**src/rtl/score_popup_if.sv**
```systemverilog
`default_nettype none
// ============================================================================
// Module   : score_popup_if
// Brief    : Trigger handshake and per-slot popup render bus.
// Revision : 1.0
// ============================================================================
interface score_popup_if #(
    parameter int NUM_SLOTS = 4
);
    logic                    clear;
    logic                    trigger;
    logic [7:0]              trigger_value;
    logic                    trigger_ready;
    logic [NUM_SLOTS-1:0]    slot_active;
    logic [NUM_SLOTS*10-1:0] slot_y;
    logic [NUM_SLOTS*8-1:0]  slot_fade;
    logic [NUM_SLOTS*8-1:0]  slot_value;
    logic [7:0]              dropped_count;

    modport master (
        output clear, trigger, trigger_value,
        input  trigger_ready, slot_active, slot_y, slot_fade, slot_value, dropped_count
    );

    modport slave (
        input  clear, trigger, trigger_value,
        output trigger_ready, slot_active, slot_y, slot_fade, slot_value, dropped_count
    );
endinterface
`default_nettype wire

```
**src/rtl/score_popup_engine.sv**
```systemverilog
`default_nettype none
// ============================================================================
// Module   : score_popup_engine
// Brief    : Pool of rising/fading score popups, one animation tick per frame.
// Revision : 1.0
// ============================================================================
module score_popup_engine #(
    parameter int         NUM_SLOTS       = 4,
    parameter int         STEPS           = 8,
    parameter int         FRAMES_PER_STEP = 16,
    parameter logic [7:0] FADE_STEP       = 8'h20,
    parameter logic [9:0] RISE_STEP       = 10'd1
) (
    input  wire logic     frame_clk,
    input  wire logic     reset,
    score_popup_if.slave  bus
);

    localparam int c_DIV_W  = (FRAMES_PER_STEP > 1) ? $clog2(FRAMES_PER_STEP) : 1;
    localparam int c_STEP_W = (STEPS > 1) ? $clog2(STEPS) : 1;
    localparam logic [c_DIV_W-1:0]  c_DIV_LAST  = c_DIV_W'(FRAMES_PER_STEP - 1);
    localparam logic [c_STEP_W-1:0] c_STEP_LAST = c_STEP_W'(STEPS - 1);

    typedef enum logic [0:0] {
        S_IDLE = 1'b0,
        S_RUN  = 1'b1
    } slot_state_t;

    slot_state_t         r_state [NUM_SLOTS];
    logic [c_DIV_W-1:0]  r_div   [NUM_SLOTS];
    logic [c_STEP_W-1:0] r_step  [NUM_SLOTS];
    logic [9:0]          r_y     [NUM_SLOTS];
    logic [7:0]          r_fade  [NUM_SLOTS];
    logic [7:0]          r_value [NUM_SLOTS];
    logic [7:0]          r_dropped;

    logic [NUM_SLOTS-1:0] w_active;
    logic [NUM_SLOTS-1:0] w_idle;
    logic [NUM_SLOTS-1:0] w_alloc_oh;
    logic                 w_ready;
    logic                 w_accept;

    function automatic logic [7:0] f_fade_add(input logic [7:0] a);
        logic [8:0] s;
        s = {1'b0, a} + {1'b0, FADE_STEP};
        return s[8] ? 8'hFF : s[7:0];
    endfunction

    always_comb begin
        w_active = '0;
        for (int i = 0; i < NUM_SLOTS; i++) begin
            w_active[i] = (r_state[i] == S_RUN);
        end
    end

    // Lowest idle slot: isolate the least significant set bit of the idle mask.
    assign w_idle     = ~w_active;
    assign w_alloc_oh = w_idle & (~w_idle + NUM_SLOTS'(1));
    assign w_ready    = |w_idle;
    assign w_accept   = bus.trigger & w_ready;

    always_ff @(posedge frame_clk) begin
        if (reset || bus.clear) begin
            for (int i = 0; i < NUM_SLOTS; i++) begin
                r_state[i] <= S_IDLE;
                r_div[i]   <= '0;
                r_step[i]  <= '0;
                r_y[i]     <= '0;
                r_fade[i]  <= '0;
                r_value[i] <= '0;
            end
            if (reset) begin
                r_dropped <= '0;
            end
        end else begin
            for (int i = 0; i < NUM_SLOTS; i++) begin
                if (r_state[i] == S_RUN) begin
                    if (r_div[i] == c_DIV_LAST) begin
                        r_div[i] <= '0;
                        if (r_step[i] == c_STEP_LAST) begin
                            r_state[i] <= S_IDLE;
                            r_step[i]  <= '0;
                            r_y[i]     <= '0;
                            r_fade[i]  <= '0;
                            r_value[i] <= '0;
                        end else begin
                            r_step[i] <= r_step[i] + c_STEP_W'(1);
                            r_y[i]    <= r_y[i] + RISE_STEP;
                            r_fade[i] <= f_fade_add(r_fade[i]);
                        end
                    end else begin
                        r_div[i] <= r_div[i] + c_DIV_W'(1);
                    end
                end else if (w_accept && w_alloc_oh[i]) begin
                    r_state[i] <= S_RUN;
                    r_div[i]   <= '0;
                    r_step[i]  <= '0;
                    r_y[i]     <= '0;
                    r_fade[i]  <= '0;
                    r_value[i] <= bus.trigger_value;
                end
            end
            if (bus.trigger && !w_ready && (r_dropped != 8'hFF)) begin
                r_dropped <= r_dropped + 8'd1;
            end
        end
    end

    always_comb begin
        bus.slot_y     = '0;
        bus.slot_fade  = '0;
        bus.slot_value = '0;
        for (int i = 0; i < NUM_SLOTS; i++) begin
            bus.slot_y[10*i +: 10]   = w_active[i] ? r_y[i]    : 10'd0;
            bus.slot_fade[8*i +: 8]  = w_active[i] ? r_fade[i] : 8'd0;
            bus.slot_value[8*i +: 8] = r_value[i];
        end
    end

    assign bus.slot_active   = w_active;
    assign bus.trigger_ready = w_ready;
    assign bus.dropped_count = r_dropped;

endmodule
`default_nettype wire

```
**src/flat_wrapper.sv**
```systemverilog
// flat-port wrapper written by rule: the top's interface ports become plain ports
module score_popup_engine_flat 
#(
    parameter int         NUM_SLOTS       = 4,
    parameter int         STEPS           = 8,
    parameter int         FRAMES_PER_STEP = 16,
    parameter logic [7:0] FADE_STEP       = 8'h20,
    parameter logic [9:0] RISE_STEP       = 10'd1
)
  (frame_clk, reset, bus_clear, bus_trigger, bus_trigger_value, bus_trigger_ready, bus_slot_active, bus_slot_y, bus_slot_fade, bus_slot_value, bus_dropped_count);
  score_popup_if #(.NUM_SLOTS(NUM_SLOTS)) bus_i ();
  input  wire logic frame_clk;
  input  wire logic reset;
  input wire logic [$bits(bus_i.clear)-1:0] bus_clear;
  input wire logic [$bits(bus_i.trigger)-1:0] bus_trigger;
  input wire logic [$bits(bus_i.trigger_value)-1:0] bus_trigger_value;
  output wire logic [$bits(bus_i.trigger_ready)-1:0] bus_trigger_ready;
  output wire logic [$bits(bus_i.slot_active)-1:0] bus_slot_active;
  output wire logic [$bits(bus_i.slot_y)-1:0] bus_slot_y;
  output wire logic [$bits(bus_i.slot_fade)-1:0] bus_slot_fade;
  output wire logic [$bits(bus_i.slot_value)-1:0] bus_slot_value;
  output wire logic [$bits(bus_i.dropped_count)-1:0] bus_dropped_count;
  assign bus_i.clear = bus_clear;
  assign bus_i.trigger = bus_trigger;
  assign bus_i.trigger_value = bus_trigger_value;
  assign bus_trigger_ready = bus_i.trigger_ready;
  assign bus_slot_active = bus_i.slot_active;
  assign bus_slot_y = bus_i.slot_y;
  assign bus_slot_fade = bus_i.slot_fade;
  assign bus_slot_value = bus_i.slot_value;
  assign bus_dropped_count = bus_i.dropped_count;
  score_popup_engine #(.NUM_SLOTS(NUM_SLOTS), .STEPS(STEPS), .FRAMES_PER_STEP(FRAMES_PER_STEP), .FADE_STEP(FADE_STEP), .RISE_STEP(RISE_STEP)) u_core (.frame_clk(frame_clk), .reset(reset), .bus(bus_i));
endmodule
```
**config.mk**
```make
export PLATFORM = ihp-sg13g2
export DESIGN_NAME = score_popup_engine_flat
export DESIGN_NICKNAME = d
export VERILOG_FILES = /design/src/rtl/score_popup_if.sv /design/src/rtl/score_popup_engine.sv /design/src/flat_wrapper.sv
export SDC_FILE = /design/constraint.sdc
export NUM_CORES = 1
export LEC_CHECK = 0
export BUFFER_PORTS_ARGS = -buffer_cell sg13g2_buf_2
export CELL_PAD_IN_SITES_DETAIL_PLACEMENT = 1
export CELL_PAD_IN_SITES_GLOBAL_PLACEMENT = 1
export CORE_ASPECT_RATIO = 1.75
export CORE_MARGIN = 18
export CORE_UTILIZATION = 25
export DETAILED_ROUTE_END_ITERATION = 7
export GPL_TIMING_DRIVEN = 0
export PLACE_DENSITY = 0.48
export SYNTH_ARGS = -nofsm -noshare
export SYNTH_HDL_FRONTEND = slang
export SYNTH_SLANG_ARGS = --single-unit
```
**constraint.sdc**
```tcl
create_clock -name frame_clk -period 1.4 [get_ports frame_clk]
set_input_delay 0.28 -clock frame_clk [delete_from_list [all_inputs] [get_ports frame_clk]]
set_output_delay 0.28 -clock frame_clk [all_outputs]
set_load 0.05 [all_outputs]
```
==> results of run 1 <==
[worst min-delay path by stage]
stage | startpoint | to | slack, ns
floorplan | u_core.r_fade[2][3]$_SDFFCE_PP0P_ | u_core.r_fade[2][3]$_SDFFCE_PP0P_ | 0.26
global placement | u_core.r_step[0][2]$_SDFFCE_PP0P_ | u_core.r_step[0][2]$_SDFFCE_PP0P_ | 0.28
detailed placement | u_core.r_step[1][2]$_SDFFCE_PP0P_ | u_core.r_step[1][2]$_SDFFCE_PP0P_ | 0.29
CTS | reset | u_core.bus.dropped_count[0]$_SDFFCE_PP0P_ | 0.08
global route | reset | u_core.bus.dropped_count[0]$_SDFFCE_PP0P_ | 0.08
finish | reset | u_core.bus.dropped_count[0]$_SDFFCE_PP0P_ | 0.11
[routing by layer]
layer	share of wire	track usage
Metal2	0.58	0.1661
Metal3	0.40	0.08795
Metal4	0.027	0.001472
Metal5	0	0
[logic make-up after synthesis]
| group | after synthesis | share of synthesized area |
|---|---|---|
| xor gates and xnor gates | 35 | 0.04181 |
| and+or+nand+nor | 304 | 0.2252 |
| buffers and inverters | 128 | 0.09796 |
| DFF | 128 | 0.5161 |
| muxes | 1 | 0.001493 |
| AOI/OAI and AO/OA | 145 | 0.1169 |
| other | 1 | 0.0005973 |
[report_power, final]
part / internal [W] / switching (W)
clock network: 0.00506 / 0.00168
registers: 0.00498 / 0.00000674
logic: 0.000103 / 0.000188
[per-stage QoR]
| stage | std cells | instance area, µm² | setup WS [ns] |
|---|---|---|---|
| floorplan | 869 | 13070 | 0.001714 |
| global placement | 995 | 14220 | -0.03641 |
| detailed placement | 1022 | 14410 | -0.6773 |
| CTS | 1075 | 17270 | 0.0002760 |
| global route | 1084 | 17560 | -0.004943 |
| finish | 1084 | 17560 | 0.05490 |
[registers in the layout, indices dropped and copies added, names as in the netlist]
register and cells:
u_core.r_value 32, u_core.r_div 16, u_core.bus.dropped_count 8, u_core.r_fade 16, u_core.r_y 40, u_core.r_state 4
u_core.r_step 12
[final cells by class]
type                            count  share of cell area
Timing Repair Buffer              167              0.1204
Buffer                             70             0.05715
Tie cell                          128             0.05291
Inverter                           57             0.01798
Sequential cell                   128              0.3575
Clock buffer                       49              0.1266
Multi-Input combinational cell    485              0.2674
[placed cells by master, fill, tap and decap left out, types with 3 or more instances in the layout]
master / n
a21oi_1: 36
buf_1: 45
o21ai_1: 70
a22oi_1: 24
xor2_1: 16
nand2b_1: 9
buf_4: 26
nand2_1: 58
buf_16: 50
inv_2: 3
nor2_2: 8
nand3_1: 29
nor2_1: 65
nor3_2: 5
dfrbpq_1: 124
nand3b_1: 5
buf_2: 105
and2_1: 59
nor3_1: 12
nand4_1: 14
dfrbpq_2: 4
buf_8: 60
and4_1: 12
xnor2_1: 19
inv_1: 54
a21o_1: 11
nand2_2: 3
tiehi: 128
nor2b_1: 15
[timing repair]
item | 4_1_cts | 5_1_grt
resized for setup | 101 | 34
gates cloned | 0 | 0
pin swaps | 3 | 9
setup endpoints to repair | 157 | 86
endpoints found under the hold margin | 0 | 0
setup buffers | 4 | 10
==> results.tsv, run 1 <==
stage	metric	value	unit
route	wl_metal2	17040	µm
setup_path	cp_cell_sequence	buf_1 -> buf_1 -> and4_1 -> a221oi_1 -> buf_2 -> and2_1 -> buf_8 -> buf_2 -> o21ai_1 -> o21ai_1	
setup_path	startpoint_type	flip-flop	
placement	dp_hpwl	22820	µm
route	antenna_left	0	
final_layout	final_util	0.3680	
placement	port-buffer-count	126	
die	n_tap_cell	0	
timing	relSlewSlack	0.8227	
final_layout	register_area	6278	µm²
synthesis	ys_types	36	
route	wl_metal3	11760	µm
synthesis	synth.area.top_cells	dfrbpq_1, o21ai_1, and2_1, nor2_1, buf_8	
timing	setup_viol	0	
clocking	clock_latency	0.30	ns
placement	routabilityCongestion	0.5020	
die	io_pins	129	
setup_path	crit_path_end	u_core.r_y[0][21]$_SDFFCE_PP0P_	
timing	finalCriticalPeriod	1.345	ns
synthesis	synthCells	742	
route	drc	0	
clocking	cts-root-buf	buf_16	
final_layout	drive_above_1_share	0.2509	
clocking	cts_buffers	49	
power_and_ir_drop	finalPower	0.01202	W
final_layout	multi_input_comb_area	4696	µm²
synthesis	synth_most_common_cell	dfrbpq_1	
final_layout	fill_cells	3337	
run	maxCapViolations	0	
grt	antenna_found_initial	0	
synthesis	yosys-top-cells-count	dfrbpq_1, o21ai_1, nor2_1	
grt	grt_pass1_wl	45060	µm
timing	tightest_slew	0.4445	ns
clocking	hold_buffers	0	
die	core	47710	µm²
setup_path	rr_endpoint	u_core.r_y[0][21]$_SDFFCE_PP0P_	
power_and_ir_drop	power_density	684.8	nW/µm²
setup_path	crit-reg2reg-launch	u_core.r_state[2]$_SDFFCE_PN0P_	
grt	grt_max_degree	17	
clocking	cts_tree	done	
synthesis	ys.flop_type	dfrbpq_1	
route	dr.pass1.iters	4	
synthesis	ys_seq_elements	128	
setup_path	critPathCaptureType	flip-flop	
setup_path	critPathLaunch	u_core.r_state[2]$_SDFFCE_PN0P_	
synthesis	seq_area_frac_synth	0.5161	
setup_path	cp_slowest_cell	dfrbpq_2	
clocking	clk_pin_slew	0.02	ns
route	routed_via_density	5.249	
route	drtIter0Drc	273	
route	wl	29600	µm
final_layout	area_growth	44.50	%
timing	max_freq	0.7434	GHz
timing	clock_skew	0.02356	ns
die	die_h	327.6	µm
setup_path	max_stage_delay	0.20	ns
synthesis	ys_warn_count	1	
setup_path	cp.depth	10	
setup_path	r2r_setup_slack	0.05	ns
clocking	cts.sinks	128	
synthesis	synth_top_area_frac	0.5161	
grt	overflow	0	
setup_path	worst_r2r_path_depth	10	
setup_path	crit_required	1.58	ns
grt	grt_pass1_vias	6174	
outcome	status	finished, violations left	
power_and_ir_drop	p_leak	1939	nW
outcome	violations	fanout limit	
route	vias	5690	
hold_path	min_path_type	in -> reg	
timing	drv_fanout	1	
final_layout	final_nets	1098	
final_layout	antenna_cells	0	
hold_path	hold_path_depth	2	
setup_path	path_buf_inv	5	
synthesis	synth_area_leader_cell	dfrbpq_1	
timing	finalCritPeriodShare	0.9608	
synthesis	syn_area	12150	µm²
die	rows	76	
timing	whs	0.1096	ns
grt	grt_use_total	0.06154	
setup_path	critPathMaxFanout	8	
timing	maxSlewViolCount	0	
die	die_area	66400	µm²
timing	setup-tns-final	0	ns
setup_path	cp_data_arrival_time	1.52	ns
die	floorplan.initialDensity	0.2547	
setup_path	path_class	reg -> reg	
die	die_w	202.7	µm
synthesis	avgSynthCellArea	16.38	µm²
clocking	clk_path_buf_depth	3	
setup_path	critical_path.top_delay_family	buffers and inverters	
route	wl_per_cell	27.31	µm
power_and_ir_drop	peakVddDrop	27.88	mV
route	wl_metal4	795	µm
clocking	htreeDepth	5	
timing	timing.final.hold_violations	0	
No activity file was read; power rests on OpenSTA's default activity.
==> inputs of run 2 (changes only) <==
==> constraint.sdc (replaced) <==
create_clock -name frame_clk -period 1.4 [get_ports frame_clk]
set_input_delay 0.07 -clock frame_clk [delete_from_list [all_inputs] [get_ports frame_clk]]
set_output_delay 0.07 -clock frame_clk [all_outputs]
set_load 0.05 [all_outputs]
==> results.tsv, run 2 (synthesis gave the netlist of run 1 again) <==
stage	metric	value	unit	change
power_and_ir_drop	finalPower	0.01202	W	about the same
run	maxCapViolations	0		unchanged
setup_path	cp_data_arrival_time	1.47	ns	was 1.52 ns
clocking	cts.sinks	128		unchanged
power_and_ir_drop	p_leak	1943	nW	was 1939 nW
power_and_ir_drop	peakVddDrop	27.18	mV	was 27.88 mV
grt	grt_pass1_wl	45230	µm	was 45060 µm
route	wl_metal4	528	µm	was 795 µm
timing	maxSlewViolCount	0		unchanged
route	wl	29750	µm	was 29600 µm
clocking	cts_buffers	49		unchanged
setup_path	startpoint_type	input port		was flip-flop
route	wl_metal3	11960	µm	was 11760 µm
die	die_area	66400	µm²	unchanged
clocking	clock_latency	0.30	ns	about the same
route	dr.pass1.iters	4		unchanged
clocking	clk_path_buf_depth	3		unchanged
die	die_w	202.7	µm	unchanged
setup_path	critPathCaptureType	flip-flop		unchanged
grt	antenna_found_initial	0		unchanged
timing	rsz0062_at_grt	no		
setup_path	cp_slowest_cell	dlygate4sd3_1		was dfrbpq_2
route	route.top_layer_used	Metal5		was Metal4
die	rows	76		unchanged
clocking	clk_pin_slew	0.02	ns	about the same
outcome	status	finished, violations left		unchanged
die	die_h	327.6	µm	unchanged
grt	grt_pass1_vias	6217		was 6174
timing	timing.final.hold_violations	0		unchanged
final_layout	final_nets	1101		was 1098
setup_path	max_stage_delay	0.40	ns	was 0.20 ns
die	n_tap_cell	0		unchanged
final_layout	largest_reg_flops	40		unchanged
grt	grt_max_degree	17		unchanged
setup_path	path_class	in -> reg		was reg -> reg
timing	tightest_slew	0.4262	ns	was 0.4445 ns
route	wl_per_cell	27.37	µm	was 27.31 µm
timing	finalCriticalPeriod	1.300	ns	was 1.345 ns
final_layout	final_util	0.3582		was 0.3680
final_layout	drive_above_1_share	0.2420		was 0.2509
timing	drv_fanout	1		unchanged
grt	grt_use_total	0.06184		was 0.06154
setup_path	critPathMaxFanout	8		unchanged
timing	whs	0.04927	ns	was 0.1096 ns
route	drtIter0Drc	279		was 273
die	floorplan.initialDensity	0.2547		unchanged
clocking	cts-root-buf	buf_16		unchanged
final_layout	area_growth	40.63	%	was 44.50%
route	antenna_left	0		unchanged
route	drc	0		unchanged
grt	overflow	0		unchanged
timing	setup-tns-final	0	ns	unchanged
setup_path	cp_cell_sequence	dlygate4sd3_1 -> buf_8 -> nor2b_1 -> a221oi_1 -> buf_2 -> and2_1 -> buf_8 -> buf_2 -> o21ai_1 -> o21ai_1		was buf_1 -> buf_1 -> and4_1 -> a221oi_1 -> buf_2 -> and2_1 -> buf_8 -> buf_2 -> o21ai_1 -> o21ai_1
die	io_pins	129		unchanged
route	vias	5735		was 5690
placement	routabilityCongestion	0.5020		unchanged
outcome	violations	fanout limit		unchanged
final_layout	register_area	6274	µm²	was 6278 µm²
power_and_ir_drop	power_density	703.5	nW/µm²	was 684.8 nW/µm²
die	core	47710	µm²	unchanged
timing	setup_viol	0		unchanged
final_layout	multi_input_comb_area	4688	µm²	was 4696 µm²
hold_path	min_path_type	in -> reg		unchanged
timing	finalCritPeriodShare	0.9283		was 0.9608
timing	relSlewSlack	0.8300		was 0.8227
timing	max_freq	0.7695	GHz	was 0.7434 GHz
placement	port-buffer-count	126		unchanged
route	routed_via_density	5.276		was 5.249
final_layout	regMostFlops	u_core.r_y		unchanged
final_layout	most-common-layout-cells	buf_2, tiehi, dfrbpq_1		was tiehi, dfrbpq_1, buf_2
clocking	cts_tree	done		unchanged
final_layout	reg.largest.list	u_core.r_y (40), u_core.r_value (32)		unchanged
timing	clock_skew	0.02081	ns	was 0.02356 ns
final_layout	fill_cells	3398		was 3337
setup_path	crit_required	1.57	ns	was 1.58 ns
placement	dp_hpwl	22820	µm	unchanged
final_layout	antenna_cells	0		unchanged
route	wl_metal2	17260	µm	was 17040 µm
final_layout	layout_commonest_cell	buf_2		was tiehi
clocking	htreeDepth	5		unchanged
-- run 2: final timing paths --
path	startpoint	endpoint	slack, ns	cells after the start
worst max-delay path	bus_trigger	u_core.r_y[0][27]$_SDFFCE_PP0P_	0.10	10
worst min register to register	u_core.r_step[0][2]$_SDFFCE_PP0P_	u_core.r_step[0][2]$_SDFFCE_PP0P_	0.29	2
worst max register to register	u_core.r_state[0]$_SDFFCE_PN0P_	u_core.r_y[0][27]$_SDFFCE_PP0P_	0.11	9
worst min-delay path	bus_clear	u_core.bus.dropped_count[0]$_SDFFCE_PP0P_	0.05	3
-- run 2: repair_timing --
item                       in CTS  in global routing
setup endpoints to repair      98                 72
setup buffers                   3                  3
hold endpoints to repair       31                  1
pin swaps                       2                  4
gates resized for setup        32                 27
hold buffers                    9                  1
-- run 2: layer usage --
metal | GRT usage | vias to the layer above
Metal1 | - | 3113
Metal2 | 0.1662 | 2574
Metal3 | 0.08893 | 45
Metal4 | 0.001472 | 3
Metal5 | 0 | -
-- run 2: critical path: cells and delay by family --
family / cells / cell delay (ns)
buffers and inverters: 5 / 0.88
AOI/OAI and AO/OA: 3 / 0.28
and+or+nand+nor: 2 / 0.23
-- run 2: report_power, final --
part / internal, W / total [W] / switching, W
clock: 0.00506 / 0.00674 / 0.00168
combinational: 0.000101 / 0.000291 / 0.000189
sequential: 0.00498 / 0.00499 / 0.00000684
-- run 2: cell type report --
type                    count  area share
flip-flops and latches    128      0.3672
multi-input cells         485      0.2744
clock buffers              49      0.1301
repair buffers            169      0.1023
tie cells                 128     0.05436
plain buffers              71     0.05330
inverters                  57     0.01848
-- run 2: metrics by stage --
stage / cells / area (µm²) / setup slack [ns]
5_1_grt: 1087 / 17090 / 0.002287
3_3_place_gp: 995 / 14220 / -0.02203
4_1_cts: 1083 / 16920 / 0.001856
2_1_floorplan: 869 / 13070 / 0.2117
3_5_place_dp: 1022 / 14410 / -0.4673
6_report: 1087 / 17090 / 0.1004
==> inputs of run 3 (changes only) <==
Settings changed: GPL_TIMING_DRIVEN 0 to 1.
==> results.tsv, run 3 (synthesis gave the netlist of run 1 again) <==
stage	metric	value	unit	change
outcome	status	finished, violations left		unchanged
outcome	violations	fanout limit		unchanged
grt	grtUsagemetal3	0.08215		was 0.08893
power_and_ir_drop	p_leak	1972	nW	was 1943 nW
final_layout	area_growth	33.82	%	was 40.63%
grt	antenna_found_initial	0		unchanged
final_layout	most-common-layout-cells	buf_2, tiehi, dfrbpq_1		unchanged
power_and_ir_drop	power_density	735.5	nW/µm²	was 703.5 nW/µm²
final_layout	fin_area	16260	µm²	was 17090 µm²
clocking	cts_tree	done		unchanged
placement	dp_hpwl	20560	µm	was 22820 µm
route	antenna_left	0		unchanged
setup_path	cp_data_arrival_time	1.40	ns	was 1.47 ns
placement	dp.cells	989		was 1022
placement	routabilityCongestion	0.5119		was 0.5020
timing	finalCritPeriodShare	0.8903		was 0.9283
placement	place_area	13850	µm²	was 14410 µm²
grt	grt_pass1_vias	5875		was 6217
timing	maxSlewViolCount	0		unchanged
die	die_h	327.6	µm	unchanged
clocking	htreeDepth	5		unchanged
route	drtIter0Drc	226		was 279
grt	grt_use_total	0.05575		was 0.06184
die	core	47710	µm²	unchanged
setup_path	critPathCaptureType	flip-flop		unchanged
grt	busiest_layer	Metal2		unchanged
setup_path	critPathMaxFanout	7		was 8
run	maxCapViolations	0		unchanged
final_layout	largest_reg_flops	40		unchanged
final_layout	antenna_cells	0		unchanged
setup_path	path_class	reg -> reg		was in -> reg
grt	grt_max_degree	17		unchanged
die	die_area	66400	µm²	unchanged
timing	rsz0062_at_grt	no		unchanged
route	routed_via_density	5.241		was 5.276
clocking	cts_buffers	49		unchanged
final_layout	final_nets	1065		was 1101
setup_path	startpoint_type	flip-flop		was input port
final_layout	fill_cells	3469		was 3398
grt	grt_util_metal2	0.1484		was 0.1662
clocking	cts.sinks	128		unchanged
hold_path	min_path_type	in -> reg		unchanged
grt	use_metal4	0.0002008		was 0.001472
setup_path	crit_required	1.55	ns	was 1.57 ns
die	floorplan.initialDensity	0.2547		unchanged
timing	setup-tns-final	0	ns	unchanged
final_layout	layout_commonest_cell	buf_2		unchanged
die	die_w	202.7	µm	unchanged
timing	tightest_slew	0.3242	ns	was 0.4262 ns
timing	relSlewSlack	0.8707		was 0.8300
die	rows	76		unchanged
route	vias	5508		was 5735
timing	timing.final.hold_violations	0		unchanged
final_layout	regMostFlops	u_core.r_y		unchanged
final_layout	drive_above_1_share	0.2065		was 0.2420
clocking	clk_path_buf_depth	3		unchanged
setup_path	worst_r2r_path_depth	5		was 9
die	n_tap_cell	0		unchanged
grt	grt_pass1_wl	41540	µm	was 45230 µm
route	wl_per_cell	25.49	µm	was 27.37 µm
timing	clock_skew	0.01521	ns	was 0.02081 ns
clocking	cts-root-buf	buf_16		unchanged
timing	setup_viol	0		unchanged
power_and_ir_drop	finalPower	0.01196	W	was 0.01202 W
final_layout	reg.largest.list	u_core.r_y (40), u_core.r_value (32)		unchanged
grt	overflow	0		unchanged
power_and_ir_drop	peakVddDrop	10.41	mV	was 27.18 mV
placement	port-buffer-count	128		was 126
die	io_pins	129		unchanged
hold_path	hold_path_depth	3		unchanged
timing	finalCriticalPeriod	1.246	ns	was 1.300 ns
timing	drv_fanout	1		unchanged
clocking	clock_latency	0.30	ns	about the same
route	drc	0		unchanged
final_layout	layoutNonFillerInstCount	1051		was 1087
timing	max_freq	0.8023	GHz	was 0.7695 GHz
clocking	clk_pin_slew	0.02	ns	about the same
route	wl	26790	µm	was 29750 µm
route	dr.pass1.iters	4		unchanged
-- run 3: final cells by class --
| type | count | area (µm²) | share of cell area |
|---|---|---|---|
| multi-input combinational | 485 | 4687 | 0.2882 |
| sequential | 128 | 6272 | 0.3857 |
| clock buffer | 49 | 2223 | 0.1367 |
| tie | 128 | 929.0 | 0.05713 |
| timing repair buffer | 204 | 1840 | 0.1131 |
| inverter | 57 | 310.3 | 0.01908 |
-- run 3: path summary, 6_finish.rpt --
kind                                      from                                        end  slack, ns
max           u_core.r_div[1][0]$_SDFFCE_PP0P_            u_core.r_y[0][18]$_SDFFCE_PP0P_       0.15
max reg2reg   u_core.r_div[1][0]$_SDFFCE_PP0P_            u_core.r_y[0][18]$_SDFFCE_PP0P_       0.15
min                                  bus_clear  u_core.bus.dropped_count[0]$_SDFFCE_PP0P_       0.04
min reg2reg  u_core.r_step[0][2]$_SDFFCE_PP0P_          u_core.r_step[0][2]$_SDFFCE_PP0P_       0.28
-- run 3: through the flow --
| stage | hold slack, ns | worst slack, ns | utilization |
|---|---|---|---|
| finish | 0.04383 | 0.1536 | 0.3408 |
| global route | 0.04025 | 0.01046 | 0.3408 |
| CTS | 0.02433 | 0.007406 | 0.3402 |
| detailed placement | 0.2776 | -0.03073 | 0.2903 |
| global placement | 0.2795 | -0.006281 | 0.2903 |
| floorplan | 0.1656 | 0.2117 | - |
-- run 3: report_power, final --
part / switching [W] / internal, W
registers: 0.00000775 / 0.00498
logic: 0.000168 / 0.0000686
clock network: 0.00167 / 0.00506
total: 0.00185 / 0.0101
-- run 3: repair_timing --
| action | 4_1_cts | 5_1_grt |
|---|---|---|
| pin swaps | 1 | 1 |
| hold buffers | 8 | 0 |
| gates resized for setup | 4 | 6 |
| hold endpoints to repair | 31 | 0 |
| setup buffers | 3 | 2 |
| setup endpoints to repair | 27 | 42 |
-- run 3: per-layer routing --
layer,part of all wire,vias to the layer above,wire length (µm)
Metal1,-,3037,-
Metal2,0.58,2436,15530
Metal3,0.41,35,11020
Metal4,0.0090,0,240
Metal5,0,-,0
-- run 3: critical path, cell delays in order, from the launching register on --
cell and delay (ns):
dfrbpq_1 0.22, and4_1 0.25, and4_1 0.30, buf_1 0.14, nand3_1 0.10, o21ai_1 0.10
